[src/rtl/tdp_ram_portb_scheduler_if.sv]
`default_nettype none
// ============================================================================
// Module  : tdp_ram_portb_scheduler_if
// Brief   : Requester, clear-control and RAM port B bundle of the scheduler.
// Revision: 1.0
// ============================================================================
interface tdp_ram_portb_scheduler_if #(
    parameter int DATA_WIDTH = 32,
    parameter int ADDR_W     = 9
);
    logic                  clear_req;
    logic                  clear_busy;

    logic                  req0_valid;
    logic                  req0_ready;
    logic                  req0_we;
    logic [ADDR_W-1:0]     req0_addr;
    logic [DATA_WIDTH-1:0] req0_wdata;
    logic                  rsp0_valid;
    logic [DATA_WIDTH-1:0] rsp0_rdata;

    logic                  req1_valid;
    logic                  req1_ready;
    logic                  req1_we;
    logic [ADDR_W-1:0]     req1_addr;
    logic [DATA_WIDTH-1:0] req1_wdata;
    logic                  rsp1_valid;
    logic [DATA_WIDTH-1:0] rsp1_rdata;

    logic                  ram_en;
    logic                  ram_we;
    logic [ADDR_W-1:0]     ram_addr;
    logic [DATA_WIDTH-1:0] ram_wdata;
    logic [DATA_WIDTH-1:0] ram_rdata;

    // System side: requesters plus the RAM model.
    modport master (
        output clear_req,
        input  clear_busy,
        output req0_valid, req0_we, req0_addr, req0_wdata,
        input  req0_ready, rsp0_valid, rsp0_rdata,
        output req1_valid, req1_we, req1_addr, req1_wdata,
        input  req1_ready, rsp1_valid, rsp1_rdata,
        input  ram_en, ram_we, ram_addr, ram_wdata,
        output ram_rdata
    );

    // Scheduler side.
    modport slave (
        input  clear_req,
        output clear_busy,
        input  req0_valid, req0_we, req0_addr, req0_wdata,
        output req0_ready, rsp0_valid, rsp0_rdata,
        input  req1_valid, req1_we, req1_addr, req1_wdata,
        output req1_ready, rsp1_valid, rsp1_rdata,
        output ram_en, ram_we, ram_addr, ram_wdata,
        input  ram_rdata
    );
endinterface
`default_nettype wire

[src/rtl/tdp_ram_portb_scheduler.sv]
`default_nettype none
// ============================================================================
// Module  : tdp_ram_portb_scheduler
// Brief   : Round-robin port B arbiter for two requesters with full-RAM clear.
// Revision: 1.0
// ============================================================================
module tdp_ram_portb_scheduler #(
    parameter int                    DATA_WIDTH  = 32,
    parameter int                    DEPTH       = 512,
    parameter logic [DATA_WIDTH-1:0] CLEAR_VALUE = '0
) (
    input  wire                         clk,
    input  wire                         rst_n,
    tdp_ram_portb_scheduler_if.slave    bus
);
    localparam int                ADDR_W      = $clog2(DEPTH);
    localparam logic [ADDR_W-1:0] c_LAST_ADDR = ADDR_W'(DEPTH - 1);

    typedef enum logic [1:0] {
        ST_INIT  = 2'd0,
        ST_CLEAR = 2'd1,
        ST_SERVE = 2'd2
    } state_t;

    state_t                r_state;
    state_t                w_state_next;
    logic [ADDR_W-1:0]     r_cnt;
    logic [ADDR_W-1:0]     w_cnt_next;
    logic                  r_last_grant;
    logic                  r_rsp0_valid;
    logic                  r_rsp1_valid;
    logic                  w_grant0;
    logic                  w_grant1;
    logic                  w_clear_busy;
    logic                  w_ram_en;
    logic                  w_ram_we;
    logic [ADDR_W-1:0]     w_ram_addr;
    logic [DATA_WIDTH-1:0] w_ram_wdata;

    always_ff @(posedge clk or negedge rst_n) begin
        if (!rst_n) begin
            r_state      <= ST_INIT;
            r_cnt        <= '0;
            r_last_grant <= 1'b1;
            r_rsp0_valid <= 1'b0;
            r_rsp1_valid <= 1'b0;
        end else begin
            r_state      <= w_state_next;
            r_cnt        <= w_cnt_next;
            if (w_grant0 || w_grant1) begin
                r_last_grant <= w_grant1;
            end
            r_rsp0_valid <= w_grant0 && !bus.req0_we;
            r_rsp1_valid <= w_grant1 && !bus.req1_we;
        end
    end

    always_comb begin
        w_state_next = r_state;
        w_cnt_next   = r_cnt;
        w_grant0     = 1'b0;
        w_grant1     = 1'b0;
        w_clear_busy = 1'b1;
        w_ram_en     = 1'b0;
        w_ram_we     = 1'b0;
        w_ram_addr   = '0;
        w_ram_wdata  = '0;
        case (r_state)
            ST_INIT: begin
                w_state_next = ST_CLEAR;
            end
            ST_CLEAR: begin
                w_ram_en    = 1'b1;
                w_ram_we    = 1'b1;
                w_ram_addr  = r_cnt;
                w_ram_wdata = CLEAR_VALUE;
                if (r_cnt == c_LAST_ADDR) begin
                    w_state_next = ST_SERVE;
                    w_cnt_next   = '0;
                end else begin
                    w_cnt_next   = r_cnt + 1'b1;
                end
            end
            ST_SERVE: begin
                w_clear_busy = 1'b0;
                // On a tie the requester that did not win last time goes first.
                if (bus.req0_valid && bus.req1_valid) begin
                    w_grant0 = r_last_grant;
                    w_grant1 = !r_last_grant;
                end else begin
                    w_grant0 = bus.req0_valid;
                    w_grant1 = bus.req1_valid;
                end
                if (w_grant0) begin
                    w_ram_en    = 1'b1;
                    w_ram_we    = bus.req0_we;
                    w_ram_addr  = bus.req0_addr;
                    w_ram_wdata = bus.req0_wdata;
                end else if (w_grant1) begin
                    w_ram_en    = 1'b1;
                    w_ram_we    = bus.req1_we;
                    w_ram_addr  = bus.req1_addr;
                    w_ram_wdata = bus.req1_wdata;
                end
                if (bus.clear_req) begin
                    w_state_next = ST_CLEAR;
                end
            end
            default: begin
                w_state_next = ST_INIT;
            end
        endcase
    end

    assign bus.clear_busy = w_clear_busy;
    assign bus.req0_ready = w_grant0;
    assign bus.req1_ready = w_grant1;
    assign bus.ram_en     = w_ram_en;
    assign bus.ram_we     = w_ram_we;
    assign bus.ram_addr   = w_ram_addr;
    assign bus.ram_wdata  = w_ram_wdata;
    assign bus.rsp0_valid = r_rsp0_valid;
    assign bus.rsp1_valid = r_rsp1_valid;
    assign bus.rsp0_rdata = r_rsp0_valid ? bus.ram_rdata : '0;
    assign bus.rsp1_rdata = r_rsp1_valid ? bus.ram_rdata : '0;

endmodule
`default_nettype wire
[src/flat_wrapper.sv]
// flat-port wrapper written by rule: the top's interface ports become plain ports
module tdp_ram_portb_scheduler_flat 
#(
    parameter int                    DATA_WIDTH  = 32,
    parameter int                    DEPTH       = 512,
    parameter logic [DATA_WIDTH-1:0] CLEAR_VALUE = '0
)
  (clk, rst_n, bus_clear_req, bus_clear_busy, bus_req0_valid, bus_req0_we, bus_req0_addr, bus_req0_wdata, bus_req0_ready, bus_rsp0_valid, bus_rsp0_rdata, bus_req1_valid, bus_req1_we, bus_req1_addr, bus_req1_wdata, bus_req1_ready, bus_rsp1_valid, bus_rsp1_rdata, bus_ram_en, bus_ram_we, bus_ram_addr, bus_ram_wdata, bus_ram_rdata);
  tdp_ram_portb_scheduler_if #(.DATA_WIDTH(DATA_WIDTH)) bus_i ();
  input  wire clk;
  input  wire rst_n;
  input wire logic [$bits(bus_i.clear_req)-1:0] bus_clear_req;
  output wire logic [$bits(bus_i.clear_busy)-1:0] bus_clear_busy;
  input wire logic [$bits(bus_i.req0_valid)-1:0] bus_req0_valid;
  input wire logic [$bits(bus_i.req0_we)-1:0] bus_req0_we;
  input wire logic [$bits(bus_i.req0_addr)-1:0] bus_req0_addr;
  input wire logic [$bits(bus_i.req0_wdata)-1:0] bus_req0_wdata;
  output wire logic [$bits(bus_i.req0_ready)-1:0] bus_req0_ready;
  output wire logic [$bits(bus_i.rsp0_valid)-1:0] bus_rsp0_valid;
  output wire logic [$bits(bus_i.rsp0_rdata)-1:0] bus_rsp0_rdata;
  input wire logic [$bits(bus_i.req1_valid)-1:0] bus_req1_valid;
  input wire logic [$bits(bus_i.req1_we)-1:0] bus_req1_we;
  input wire logic [$bits(bus_i.req1_addr)-1:0] bus_req1_addr;
  input wire logic [$bits(bus_i.req1_wdata)-1:0] bus_req1_wdata;
  output wire logic [$bits(bus_i.req1_ready)-1:0] bus_req1_ready;
  output wire logic [$bits(bus_i.rsp1_valid)-1:0] bus_rsp1_valid;
  output wire logic [$bits(bus_i.rsp1_rdata)-1:0] bus_rsp1_rdata;
  output wire logic [$bits(bus_i.ram_en)-1:0] bus_ram_en;
  output wire logic [$bits(bus_i.ram_we)-1:0] bus_ram_we;
  output wire logic [$bits(bus_i.ram_addr)-1:0] bus_ram_addr;
  output wire logic [$bits(bus_i.ram_wdata)-1:0] bus_ram_wdata;
  input wire logic [$bits(bus_i.ram_rdata)-1:0] bus_ram_rdata;
  assign bus_i.clear_req = bus_clear_req;
  assign bus_clear_busy = bus_i.clear_busy;
  assign bus_i.req0_valid = bus_req0_valid;
  assign bus_i.req0_we = bus_req0_we;
  assign bus_i.req0_addr = bus_req0_addr;
  assign bus_i.req0_wdata = bus_req0_wdata;
  assign bus_req0_ready = bus_i.req0_ready;
  assign bus_rsp0_valid = bus_i.rsp0_valid;
  assign bus_rsp0_rdata = bus_i.rsp0_rdata;
  assign bus_i.req1_valid = bus_req1_valid;
  assign bus_i.req1_we = bus_req1_we;
  assign bus_i.req1_addr = bus_req1_addr;
  assign bus_i.req1_wdata = bus_req1_wdata;
  assign bus_req1_ready = bus_i.req1_ready;
  assign bus_rsp1_valid = bus_i.rsp1_valid;
  assign bus_rsp1_rdata = bus_i.rsp1_rdata;
  assign bus_ram_en = bus_i.ram_en;
  assign bus_ram_we = bus_i.ram_we;
  assign bus_ram_addr = bus_i.ram_addr;
  assign bus_ram_wdata = bus_i.ram_wdata;
  assign bus_i.ram_rdata = bus_ram_rdata;
  tdp_ram_portb_scheduler #(.DATA_WIDTH(DATA_WIDTH), .DEPTH(DEPTH), .CLEAR_VALUE(CLEAR_VALUE)) u_core (.clk(clk), .rst_n(rst_n), .bus(bus_i));
endmodule
[config.mk]
export PLATFORM = ihp-sg13g2
export DESIGN_NAME = tdp_ram_portb_scheduler_flat
export DESIGN_NICKNAME = d
export VERILOG_FILES = /design/src/rtl/tdp_ram_portb_scheduler_if.sv /design/src/rtl/tdp_ram_portb_scheduler.sv /design/src/flat_wrapper.sv
export SDC_FILE = /design/constraint.sdc
export NUM_CORES = 1
export LEC_CHECK = 0
export BUFFER_PORTS_ARGS = -buffer_cell sg13g2_buf_4
export CAP_MARGIN = 30
export CORE_ASPECT_RATIO = 1.25
export CORE_MARGIN = 24
export CORE_UTILIZATION = 40
export DETAILED_ROUTE_END_ITERATION = 16
export GPL_ROUTABILITY_DRIVEN = 0
export PLACE_DENSITY = 0.84
export SETUP_SLACK_MARGIN = 0.3
export SLEW_MARGIN = 20
export SYNTH_ARGS = -nofsm -noshare
export SYNTH_HDL_FRONTEND = slang
export SYNTH_SLANG_ARGS = --single-unit
[constraint.sdc]
create_clock -name clk -period 1.7 [get_ports clk]
set_input_delay 0.34 -clock clk [delete_from_list [all_inputs] [get_ports clk]]
set_output_delay 0.34 -clock clk [all_outputs]
set_load 0.01 [all_outputs]
* Word level (Yosys, flattened, before mapping)
Index checks and enable logic that the tools add are counted. W data, S select, Z words.
Cells by class: add/sub/neg operators 1, eq/ne operators 5, mux-type cells 25, reductions and logical operators 9
Operator list (number):
- $mux W32 | 5
- $mux W9 | 3
- $pmux W9 S2 | 1
- $mux W1 | 11
- $add A9 B1 Y9 const B | 1
- $eq A9 B9 Y1 const B | 1
- $pmux W2 S3 | 1
- $mux W2 | 2
- $pmux W1 S2 | 2
- $logic_and A1 B1 Y1 | 3
- $logic_not A1 Y1 | 3
- $eq A2 B1 Y1 const B | 1
- $eq A2 B2 Y1 const B | 1
- $logic_not A2 Y1 | 1
- $ne A2 B1 Y1 const B | 1
- $ne A2 B2 Y1 const B | 1
- $reduce_and A2 Y1 | 1
- $logic_or A1 B1 Y1 | 1
Storage, ports and cells: register bits after elaboration 14, output and inout port bits 112, logic and storage cells 45

* Depth between registers and ports, before layout
Gate-level depths: netlist of the first run.
word-level depth 6, gate-level depth with buffers 5

* Least setup slack after synthesis of the first run
OpenSTA, ideal clock, no wires.
kind input-to-output, start point in bus_req1_valid, end point out bus_ram_wdata[22], data arrival time 0.910 ns, setup slack 0.450 ns, stages on the path 4, path buffers 1, cells stage by stage nand3b_1 nor2_2 buf_8 a21o_1
On the way: longest elaborated chain between the ends 6, elaborated cells on any way between the ends 8
Ends and longest elaborated chain:
- start, declared | line flat_wrapper.sv:21 | input wire logic [$bits(bus_i.req1_valid)-1:0] bus_req1_valid;
- $logic_and A1 B1 Y1 | line tdp_ram_portb_scheduler.sv:87 | if (bus.req0_valid && bus.req1_valid) begin
- $mux W1 | line tdp_ram_portb_scheduler.sv:87
- $mux W1 | line tdp_ram_portb_scheduler.sv:68 | case (r_state)
- $mux W32 | line tdp_ram_portb_scheduler.sv:99 | end else if (w_grant1) begin
- $mux W32 (*) | line tdp_ram_portb_scheduler.sv:94 | if (w_grant0) begin
- $mux W32 (*) | line tdp_ram_portb_scheduler.sv:68
- end, declared | line flat_wrapper.sv:31 | output wire logic [$bits(bus_i.ram_wdata)-1:0] bus_ram_wdata;
Every way passes the cells marked *; elsewhere a longest branch is shown, timed or not. The select of a mux whose other input is x is not followed.

* Worst setup path in the final report of the first run
start point in bus_req0_valid, end point out bus_ram_wdata[7]
On the way: longest elaborated chain between the ends 6, elaborated cells on any way between the ends 8
Ends and longest elaborated chain:
- start, declared | line flat_wrapper.sv:14 | input wire logic [$bits(bus_i.req0_valid)-1:0] bus_req0_valid;
- $logic_and A1 B1 Y1 | line tdp_ram_portb_scheduler.sv:87
- $mux W1 | line tdp_ram_portb_scheduler.sv:87
- $mux W1 | line tdp_ram_portb_scheduler.sv:68
- $mux W32 | line tdp_ram_portb_scheduler.sv:99
- $mux W32 (*) | line tdp_ram_portb_scheduler.sv:94
- $mux W32 (*) | line tdp_ram_portb_scheduler.sv:68
Marked as above.

==> results.txt, run 1 <==
The tools report the category of the worst setup path capture point as a primary output. The tools report the placeable core area as 0.007972 mm². The Metal3 capacity usage during global routing was 19.48%; the count of input and output buffers was 232. The number of failing setup endpoints in the final timing report is 0, and the clock period minus final worst setup slack is 1521 ps.

The number of antenna diodes in the final layout is 0. In this run the power density over the cells is 103.6 mW/mm². For flop-to-flop paths, the worst setup slack is 510 ps. The max-fanout violation count is 0. In this design, the stage delay of the slowest critical-path cell is 160 ps. For the row count, the log shows 26. For the via count of the first global-routing pass, the log shows 2900. Most crowded layer after global routing: Metal2. The tools report the cts-stage hold buffer count as 0. The tools report the peak clock frequency supported by timing as 657.5 MHz. The die is 149.8 µm tall. Clock tree synthesis found a total of 14 sinks.

The tools report the number of nets in the layout as 682. Counting flops and latches in the post-synthesis netlist gives 14. The sort of element at the start of the critical path is an input pin.

Category of the most critical setup path: in2out. The pin count of the biggest net entering global routing came out at 9. For the combined global-route utilization of all metal layers, the log shows 11.76%. The first element of the critical path is bus_req0_valid. The run gives 689.5 µm² as the sequential cell area. The well-tap cell count is 0.

Full die area: 0.01940 mm². After detailed routing, the number of remaining DRC violations is 0. Data on the critical path is required at its endpoint by 1360 ps.

The beginning of the worst register-to-register path is u_core.r_state[1]. The worst pin sits at a relative slew slack of 90.11%. Before antenna repair, the detailed router went through 4 iterations.

The average via count per standard cell was 5.451. Traced cell by cell, the critical path runs through buf_4, nand3b_1, buf_2, buf_1, buf_1, nor3_2, a21o_1, buf_4. The maximum net fanout on the critical path was 7. In this run the remaining antenna-violating nets after routing total 0. The worst register-to-register path ends at u_core.r_cnt[5]. Detailed placement finished with a half-perimeter wire length of 15.19 mm. In the final layout, the multi-input gates occupy 0.002317 mm². The number of max-cap violations was 0; the clock skew after layout was 0.9379 ps.

The wire length of the first global-routing pass is 24.06 mm, and the total CTS buffers is 3. The logs give 0.1450 µW for the leakage power total and 1 for the count of yosys warnings during synthesis. The worst reg-to-reg path cell count came out at 6.

Among all stages on the critical path, the largest delay is contributed by sg13g2_buf_2. The tools report the number of inserted filler cells in the final layout as 233. Of the cells placed in the final design, the portion with a size suffix greater than 1 is 52.42%.

The fraction of Metal2 tracks used by global routing was 28.50%; the proportion of synthesized chip area in sequential cells was 20.67%. The tools report the initial antenna violation count as 0. The dominant delay contributor by cell family on the critical path was buffers and inverters. The number of H-tree levels is 1. The worst-case vdd ir drop is 0.001064 V, and the final period utilization is 89.46%.

The clock-pin slew reported for the worst setup and hold paths after clock tree synthesis is 50 ps, and the area of the mapped netlist is 0.003319 mm². In this run the count of I/O pins placed on the die edge is 233. Adding up every negative setup slack in the final design gives 0 ps. The root buffer cell is sg13g2_buf_4.

Synthesis produced a netlist whose cell count is 300. The clock latency on the worst-skew pair is 170 ps, and the average wire per cell in the routed design is 33.53 µm. In this run, distinct cell masters in the synthesized netlist total 23. The most critical setup path has its endpoint at bus_ram_wdata[7].

The die width was 129.5 µm; the starting density of the core was 41.62%. Compared with the post-synthesis result, the final layout area differs by 118.0%. Averaged over all synthesized cells, the footprint is 11.06 µm². The arrival time of the worst setup path came out at 1180 ps. Setup repair after global routing could not meet its margin everywhere. Global routing consumed, on the Metal4 layer, 0% of the routing resources. Counting buffers and inverters, the worst setup path is 8 cells deep. For this block, the via count after detailed routing is 3047. Final number of hold-violating endpoints: 0.

The logs give 2 for the number of buffers between clock root and the deepest sink and 0 for the total count of max-transition violations in the final report. Together, buffers and inverters on the worst path number 5. The measured slew at the worst slew-check pin is 248.1 ps, and the area of all placed cells without fillers is 0.007234 mm².

For this block, the initial DRC count from the detailed router was 198. Summed over all layers, the routed wires come to 18.74 mm. The placed instances occupy a cell area of 0.006751 mm².

TritonCTS built the clock tree. The worst hold path belongs to the class reg2reg. The logs give 0 for the total overflow reported by the global router and 421 for the total nets after synthesis. Most frequently used flop master after synthesis: sg13g2_dfrbpq_1. The run finished with clean final reports.
## cell families after synthesis
group | after synthesis | synth area share, %
AOI/OAI and AO/OA | 35 | 13.07
xor gates and xnor gates | 9 | 3.937
buffers and inverters | 77 | 15.58
DFF | 14 | 20.67
muxes | 1 | 0.5467
and+or+nand+nor | 164 | 46.20
## synth_stat cells, types with 4 or more instances
cell	number	area, µm²
sg13g2_nand2_1	6	43.55
sg13g2_buf_1	18	130.6
sg13g2_and2_1	72	653.2
sg13g2_xnor2_1	4	58.06
sg13g2_dfrbpq_1	14	685.8
sg13g2_nor2_1	5	36.29
sg13g2_inv_1	53	288.5
sg13g2_nor3_1	53	480.8
sg13g2_xor2_1	5	72.58
sg13g2_or3_1	11	139.7
sg13g2_nor4_1	5	54.43
sg13g2_a21o_1	32	406.4
## report_power, final
| part | internal (µW) | switching [µW] |
|---|---|---|
| Clock | 65.1 | 63.4 |
| Sequential | 432 | 0 |
| Combinational | 135 | 53.9 |
| Total | 632 | 117 |
## cell usage in the layout (no fill, tap or decap), drive strengths merged
cell type    n
nand2        6
and2        72
xor2         5
nor2         6
nand4        2
nand3        2
nand2b       3
o21ai        3
dfrbpq      14
nor3        53
nor2b        2
mux2         1
buf        283
or3         11
inv         53
nor4         5
nand3b       2
xnor2        4
a21o        32
## sequential cells by signal (all words and copies together), names as in the netlist
signal                 cells
u_core.bus.rsp1_valid      1
u_core.bus.rsp0_valid      1
u_core.r_state             2
u_core.r_last_grant        1
u_core.r_cnt               9
## what timing repair did
| action | 4_1_cts | 5_1_grt |
|---|---|---|
| gates resized for setup | 22 | 42 |
| pin swaps | 2 | 5 |
| setup buffers | 10 | 2 |
| gates cloned | 0 | 0 |
| setup endpoints to repair | 44 | 45 |
## area by class of cell
cell class	count	share of cell area (%)
Inverter	53	3.988
Multi-Input combinational cell	209	32.03
Sequential cell	14	9.531
Clock buffer	3	0.6020
Timing Repair Buffer	280	53.85
## worst min-delay path by stage
stage,startpoint,endpoint,slack [ps],cells after the start
after detailed placement,u_core.r_cnt[3],u_core.r_cnt[3],290,1
after floorplan,u_core.r_cnt[8],u_core.r_cnt[8],260,1
after CTS,bus_req1_we,u_core.bus.rsp1_valid,300,2
after global placement,u_core.r_cnt[3],u_core.r_cnt[3],280,1
after global routing,bus_req1_we,u_core.bus.rsp1_valid,300,2
final,u_core.r_cnt[3],u_core.r_cnt[3],300,1
## routing by layer
metal   wire [µm]  up-vias  part of all wire, %
Metal1          -     1485                    -
Metal2       8973     1417                   48
Metal3       8779      145                   47
Metal4        988        0                  5.3
Metal5          0        -                    0
## stage by stage
stage                     instances  power [µW]  worst slack (ps)  utilization [%]  hold slack [ps]
after floorplan                 300       451.6             450.1                -            264.9
after global placement          544       606.8             224.4            84.68            281.2
after detailed placement        544       613.5             198.4            84.68            288.4
after CTS                       557       741.6             281.4            87.28            298.5
after global routing            559       769.4             124.4            90.74            301.9
final                           559       749.1             179.2            90.74            300.5
(Power assumes the default switching activity.)
==> run 2, diff against run 1 <==
CTS_BUF_LIST = sg13g2_buf_2   (was not set)
==> results.txt, run 2 (same netlist as run 1, synthesis figures left out) <==
The run finished with clean final reports. For the number of failing setup endpoints in the final timing report, the log shows 0 (unchanged). The total half-perimeter wirelength after legalization and detailed placement was 15.19 mm (unchanged); the full die area was 0.01940 mm² (unchanged).

The sort of element at the start of the critical path is an input pin (unchanged). The total number of clock tree sinks came out at 14 (unchanged). Total overflow reported by the global router: 0 (unchanged).

The clock period minus final worst setup slack works out to 1590 ps (was 1521 ps). The worst-case hold path end point was u_core.bus.rsp1_valid (was u_core.r_cnt[3]). The count of input and output buffers is 232 (unchanged). The total routed wirelength was 19.12 mm (was 18.74 mm). The class of the worst hold path is in2reg (was reg2reg).

Pin count of the biggest net entering global routing: 9 (unchanged). The synthesis-to-layout area growth came out at 120.5% (was 118.0%). For the detailed router's first-iteration violation count, the log shows 309 (was 198). The worst-case vdd ir drop was 0.001066 V (was 0.001064 V); the number of remaining DRC errors was 0 (unchanged). For the final cell count without fillers, the log shows 561 (was 559). The hold path startpoint was bus_req1_we (was u_core.r_cnt[3]). The register-to-register setup slack was 540 ps (was 510 ps). The category of the most critical setup path is in2out (unchanged). The power density over cell area came out at 97.59 mW/mm² (was 103.6 mW/mm²). The logs give 26 (unchanged) for the row count and 90.53% (was 90.11%) for the relative slew slack. TritonCTS built the clock tree.

Required time at the endpoint of the critical path: 1360 ps (about the same). The starting density of the core came out at 41.62% (unchanged). Die height: 149.8 µm (unchanged).

The register with the most flip-flops is u_core.r_cnt (unchanged). The maximum net fanout on the critical path works out to 4 (was 7). Commonest cells after routing, fill and taps aside: sg13g2_buf_4 (236), sg13g2_and2_1 (71), sg13g2_inv_1 (53), sg13g2_a21o_1 (32), sg13g2_nor3_2 (31) (was sg13g2_buf_4 (241), sg13g2_and2_1 (71), sg13g2_inv_1 (53), sg13g2_a21o_1 (32), sg13g2_nor3_2 (27)). The commonest non-fill, non-tap cell in the layout was sg13g2_buf_4 (unchanged). The average wire per cell in the routed design was 34.09 µm (was 33.53 µm). For the initial antenna violation count, the log shows 0 (unchanged). The number of cells on the worst hold path was 2 (was 1); the diode insertion count for antenna repair was 0 (unchanged).

For the total negative setup slack, the log shows 0 ps (unchanged). The total I/O pin count is 233 (unchanged), and the total CTS buffers is 3 (unchanged). The total iterations of the first detailed-routing run is 4 (unchanged). The number of placed instances, taps included came out at 544 (unchanged).

The tools report the beginning of the worst register-to-register path as u_core.r_state[0] (was u_core.r_state[1]). The final number of hold-violating endpoints was 0 (unchanged). The tools report the category of the worst setup path capture point as a primary output (unchanged). Total count of max-transition violations in the final report: 0 (unchanged). The residual antenna-violating net count after detailed routing is 0 (unchanged). The logs give 0.007972 mm² (unchanged) for the placeable core area and 0 (unchanged) for the max-fanout violation count. The flip-flop count of the largest register after layout is 9 (unchanged), and the well-tap cell count is 0 (unchanged). The worst reg-to-reg path cell count was 6 (unchanged). The via count of the first global-routing pass came out at 2884 (was 2900). End of the worst register-to-register path: u_core.r_cnt[7] (was u_core.r_cnt[5]).

The peak clock frequency supported by timing was 628.9 MHz (was 657.5 MHz); the final period utilization was 93.53% (was 89.46%). The tools report the clock skew after layout as 4.652 ps (was 0.9379 ps). The number of max-cap violations is 0 (unchanged), and the die width is 129.5 µm (unchanged). The tools report the number of buffers between clock root and the deepest sink as 2 (unchanged). Setup repair after global routing could not meet its margin everywhere. The number of nets in the layout was 684 (was 682); the arrival time of the worst setup path was 1250 ps (was 1180 ps).

The clock-pin slew reported for the worst setup and hold paths after clock tree synthesis was 70 ps (was 50 ps); the cts-stage hold buffer count was 0 (unchanged). The run gives 11.55% (was 11.76%) as the combined global-route utilization of all metal layers. Largest registers: u_core.r_cnt: 9 flops, u_core.r_state: 2 flops (unchanged). The measured slew at the worst slew-check pin works out to 237.5 ps (was 248.1 ps). The count of vias placed by the detailed router is 3103 (was 3047), and the leakage power total is 0.1465 µW (was 0.1450 µW). The total power is 714.1 µW (was 749.1 µW), and the number of H-tree levels is 1 (unchanged). For the clock latency on the worst-skew pair, the log shows 170 ps (about the same). Root buffer cell: sg13g2_buf_2 (was sg13g2_buf_4). Wire length of the first global-routing pass: 23.62 mm (was 24.06 mm).

The ratio of cells with drive above 1 in the final layout was 53.83% (was 52.42%); the average via count per standard cell was 5.531 (was 5.451).
[run 2: changes by cell type in the layout (fill, tap and decap cells not counted), moves of 2 or more]
cell / before / now
sg13g2_buf_4: 241 / 236
sg13g2_buf_1: 23 / 21
sg13g2_nor3_2: 27 / 31
sg13g2_buf_2: 12 / 17
sg13g2_buf_8: 7 / 11
sg13g2_nor3_1: 26 / 22
[run 2: final cells by class]
class / instances / area, µm²
multi-input cells: 209 / 2346
repair buffers: 282 / 3964
clock buffers: 3 / 27.22
fillers: 209 / 655.0
inverters: 53 / 288.5
flip-flops and latches: 14 / 691.3
[run 2: report_power, final]
| part | internal, µW | total [µW] | switching (µW) |
|---|---|---|---|
| Sequential | 429 | 429 | 0 |
| Clock | 35.4 | 93.3 | 57.9 |
| Combinational | 135 | 192 | 56.7 |
[run 2: worst max-delay path, stage by stage]
cell             delay, ps
sg13g2_buf_4            70
sg13g2_nand3b_1        130
sg13g2_buf_1           100
sg13g2_buf_2            90
sg13g2_buf_8            90
sg13g2_nor3_1          180
sg13g2_a21o_1          140
sg13g2_buf_4           110
[run 2: timing repair]
action	4_1_cts	5_1_grt
hold endpoints to repair	0	0
resized for setup	24	50
setup endpoints to repair	44	43
pin swaps	3	6
setup buffers	9	5
cloned	0	0
[run 2: how the worst max path moves through the flow]
stage	startpoint	endpoint	slack, ps	cells after the start
after floorplan	bus_req1_valid	bus_ram_wdata[22]	450	4
after global placement	bus_req1_valid	bus_ram_wdata[27]	220	6
after detailed placement	bus_req1_valid	bus_ram_addr[1]	200	7
after CTS	bus_req0_valid	bus_ram_wdata[22]	280	7
after global routing	u_core.r_state[0]	bus_ram_wdata[8]	80	7
final	bus_req0_valid	bus_ram_wdata[8]	110	8
[run 2: metrics by stage]
step                      worst slack (ps)  instance area [µm²]  hold WS (ps)  utilization (%)
final                                110.0                 7317         300.7            91.78
after global routing                 76.65                 7317         292.9            91.78
after detailed placement             198.4                 6751         288.4            84.68
after floorplan                      450.1                 3319         264.9                -
after global placement               224.4                 6751         281.2            84.68
after CTS                            279.5                 6942         298.8            87.07
[run 2: per-layer routing]
layer   global-route usage (%)  vias to the layer above  routed length, µm
Metal1                       -                     1485                  -
Metal2                   27.77                     1472               9103
Metal3                   19.31                      146               8965
Metal4                       0                        0               1055
Metal5                       0                        -                  0
==> run 3, diff against run 2 <==
CORE_UTILIZATION = 38   (was 40)
PLACE_DENSITY = 0.8   (was 0.84)
==> results.txt, run 3 (same netlist as run 1, synthesis figures left out) <==
The run finished with clean final reports. The number of H-tree levels is 1 (unchanged), and the count of input and output buffers is 232 (unchanged). The buffering stage count on the worst path with inverters included was 3 (was 5). The tools report the hold path startpoint as u_core.r_cnt[7] (was bus_req1_we). The number of cells on the worst hold path was 1 (was 2).

Ordered cell list for the critical path: nand3b_1, buf_2, buf_2, nor3_1, a21o_1, buf_4 (was buf_4, nand3b_1, buf_1, buf_2, buf_8, nor3_1, a21o_1, buf_4). The tools report the total I/O pin count as 233 (unchanged). The relative slew slack is 89.97% (was 90.53%), and the total overflow reported by the global router is 0 (unchanged). The logs give 559 (was 561) for the final cell count without fillers and 0 (unchanged) for the well-tap cell count. The total CTS buffers is 3 (unchanged), and the average via count per standard cell is 5.762 (was 5.531). The tools report the routed wire length on Metal3 as 9.382 mm (was 8.965 mm). Dominant cell type by count on the critical path: sg13g2_buf_2 (was sg13g2_buf_4). The placeable core area is 0.008208 mm² (was 0.007972 mm²). Largest registers: u_core.r_cnt: 9 flops, u_core.r_state: 2 flops (unchanged). The arrival time of the worst setup path came out at 1170 ps (was 1250 ps). The tools report the row count as 26 (unchanged). The register with the most flip-flops was u_core.r_cnt (unchanged). The class of the worst hold path is reg2reg (was in2reg). The tools report the category of the worst setup path capture point as a primary output (unchanged).

The logs give 1.312 ps (was 4.652 ps) for the clock skew after layout and 682 (was 684) for the number of nets in the layout. The average wire per cell in the routed design came out at 35.96 µm (was 34.09 µm). The category of the most critical setup path was reg2out (was in2out).

The detailed router's first-iteration violation count was 323 (was 309). The total negative setup slack was 0 ps (unchanged). The beginning of the worst register-to-register path was u_core.r_state[0] (unchanged).

Diode insertion count for antenna repair: 0 (unchanged). The max-fanout violation count came out at 0 (unchanged). TritonCTS built the clock tree. Total iterations of the first detailed-routing run: 4 (unchanged). The worst reg-to-reg path cell count came out at 5 (was 6). The number of placed instances, taps included came out at 544 (unchanged). Die width: 131.6 µm (was 129.5 µm). The total half-perimeter wirelength after legalization and detailed placement is 15.44 mm (was 15.19 mm).

The clock latency on the worst-skew pair was 170 ps (about the same); the clock period minus final worst setup slack was 1508 ps (was 1590 ps). The run gives 40.43% (was 41.62%) as the starting density of the core. The run gives 510 ps (was 540 ps) as the register-to-register setup slack. The cell at the slowest stage of the critical path was sg13g2_dfrbpq_2 (was sg13g2_nor3_1). The total routed wirelength is 20.10 mm (was 19.12 mm).

The ratio of cells with drive above 1 in the final layout was 55.28% (was 53.83%); the cts-stage hold buffer count was 0 (unchanged). The combined global-route utilization of all metal layers was 11.24% (was 11.55%); the leakage power total was 0.1557 µW (was 0.1465 µW). The run gives 663.3 MHz (was 628.9 MHz) as the peak clock frequency supported by timing. The worst-case hold path end point was u_core.r_cnt[7] (was u_core.bus.rsp1_valid). The total number of clock tree sinks is 14 (unchanged), and the number of failing setup endpoints in the final timing report is 0 (unchanged).

The power density over cell area was 96.05 mW/mm² (was 97.59 mW/mm²). The required time at the endpoint of the critical path is 1360 ps (about the same). The sum of Metal4 wire segment lengths after detailed routing was 1.150 mm (was 1.055 mm).

Worst-case vdd ir drop: 0.0007608 V (was 0.001066 V). For the number of inserted filler cells in the final layout, the log shows 222 (was 209). The tools report the residual antenna-violating net count after detailed routing as 0 (unchanged). Die height: 152.5 µm (was 149.8 µm).

Measured slew at the worst slew-check pin: 251.4 ps (was 237.5 ps). Setup repair after global routing could not meet its margin everywhere. The end of the worst register-to-register path was u_core.r_cnt[8] (was u_core.r_cnt[7]). The logs give 0 (unchanged) for the total count of max-transition violations in the final report and 9 (unchanged) for the pin count of the biggest net entering global routing. The full die area is 0.02006 mm² (was 0.01940 mm²). The tools report the root buffer cell as sg13g2_buf_2 (unchanged). Initial antenna violation count: 0 (unchanged). The sort of element at the start of the critical path was a register (was an input pin). The via count of the first global-routing pass was 2888 (was 2884). Commonest cells after routing, fill and taps aside: sg13g2_buf_4 (222), sg13g2_and2_1 (71), sg13g2_inv_1 (53), sg13g2_nor3_2 (36), sg13g2_a21o_1 (32) (was sg13g2_buf_4 (236), sg13g2_and2_1 (71), sg13g2_inv_1 (53), sg13g2_a21o_1 (32), sg13g2_nor3_2 (31)). The first element of the critical path is u_core.r_state[0] (was bus_req0_valid). The run gives 0 (unchanged) as the number of max-cap violations. The maximum net fanout on the critical path was 5 (was 4). The logs give 0 (unchanged) for the final number of hold-violating endpoints and 2 (unchanged) for the number of buffers between clock root and the deepest sink. The stage delay of the slowest cell on the critical path is 220 ps (was 180 ps), and the routed length on Metal2 is 9.562 mm (was 9.103 mm). The flip-flop count of the largest register after layout is 9 (unchanged). The dominant delay contributor by cell family on the critical path is buffers and inverters (unchanged). The synthesis-to-layout area growth is 125.8% (was 120.5%), and the clock-pin slew reported for the worst setup and hold paths after clock tree synthesis is 70 ps (about the same). The number of remaining DRC errors was 0 (unchanged). The wire length of the first global-routing pass was 24.47 mm (was 23.62 mm); the count of vias placed by the detailed router was 3221 (was 3103). The final period utilization is 88.68% (was 93.53%).

The commonest non-fill, non-tap cell in the layout is sg13g2_buf_4 (unchanged).
==> run 3: per-layer routing <==
layer	vias up	part of all wire, %	GRT usage (%)
Metal4	2	5.7	0.1356
Metal5	-	0.025	0
Metal1	1480	-	-
Metal2	1566	48	26.64
Metal3	173	47	18.98
==> run 3: worst max-delay path by stage <==
stage	cells past startpoint	to
finish	6	bus_ram_wdata[16]
detailed placement	7	bus_ram_wdata[30]
global route	6	bus_ram_wdata[16]
floorplan	4	bus_ram_wdata[22]
global placement	7	bus_ram_we
CTS	6	bus_ram_wdata[12]
==> run 3: final cells by class <==
class | instances | area [µm²] | share of cell area [%]
Timing Repair Buffer | 280 | 4102 | 54.76
Sequential cell | 14 | 691.3 | 9.227
Inverter | 53 | 288.5 | 3.851
Multi-Input combinational cell | 209 | 2382 | 31.80
Clock buffer | 3 | 27.22 | 0.3633
==> run 3: where the power goes <==
group / switching [µW] / internal (µW) / total [µW]
clock network: 58.8 / 35.5 / 94.2
registers: 0 / 429 / 429
logic: 60.1 / 136 / 196
==> run 3: through the flow <==
stage                     instance area [µm²]  hold slack (ps)  setup WS, ps  power, µW  utilization [%]
after global placement                   6719            283.4         214.6      607.3            81.85
after CTS                                6984            298.9         289.1      706.4            85.08
final                                    7492            307.9         192.4      719.6            91.27
after detailed placement                 6719            288.3         182.3      614.6            81.85
after global routing                     7492            298.8         102.6      743.6            91.27
after floorplan                          3319            264.9         450.1      451.6                -
==> run 3: repair_timing <==
| item | 4_1_cts | 5_1_grt |
|---|---|---|
| setup buffers | 12 | 0 |
| endpoints found under the setup margin | 43 | 50 |
| resized for setup | 36 | 68 |
| pin swaps | 2 | 31 |
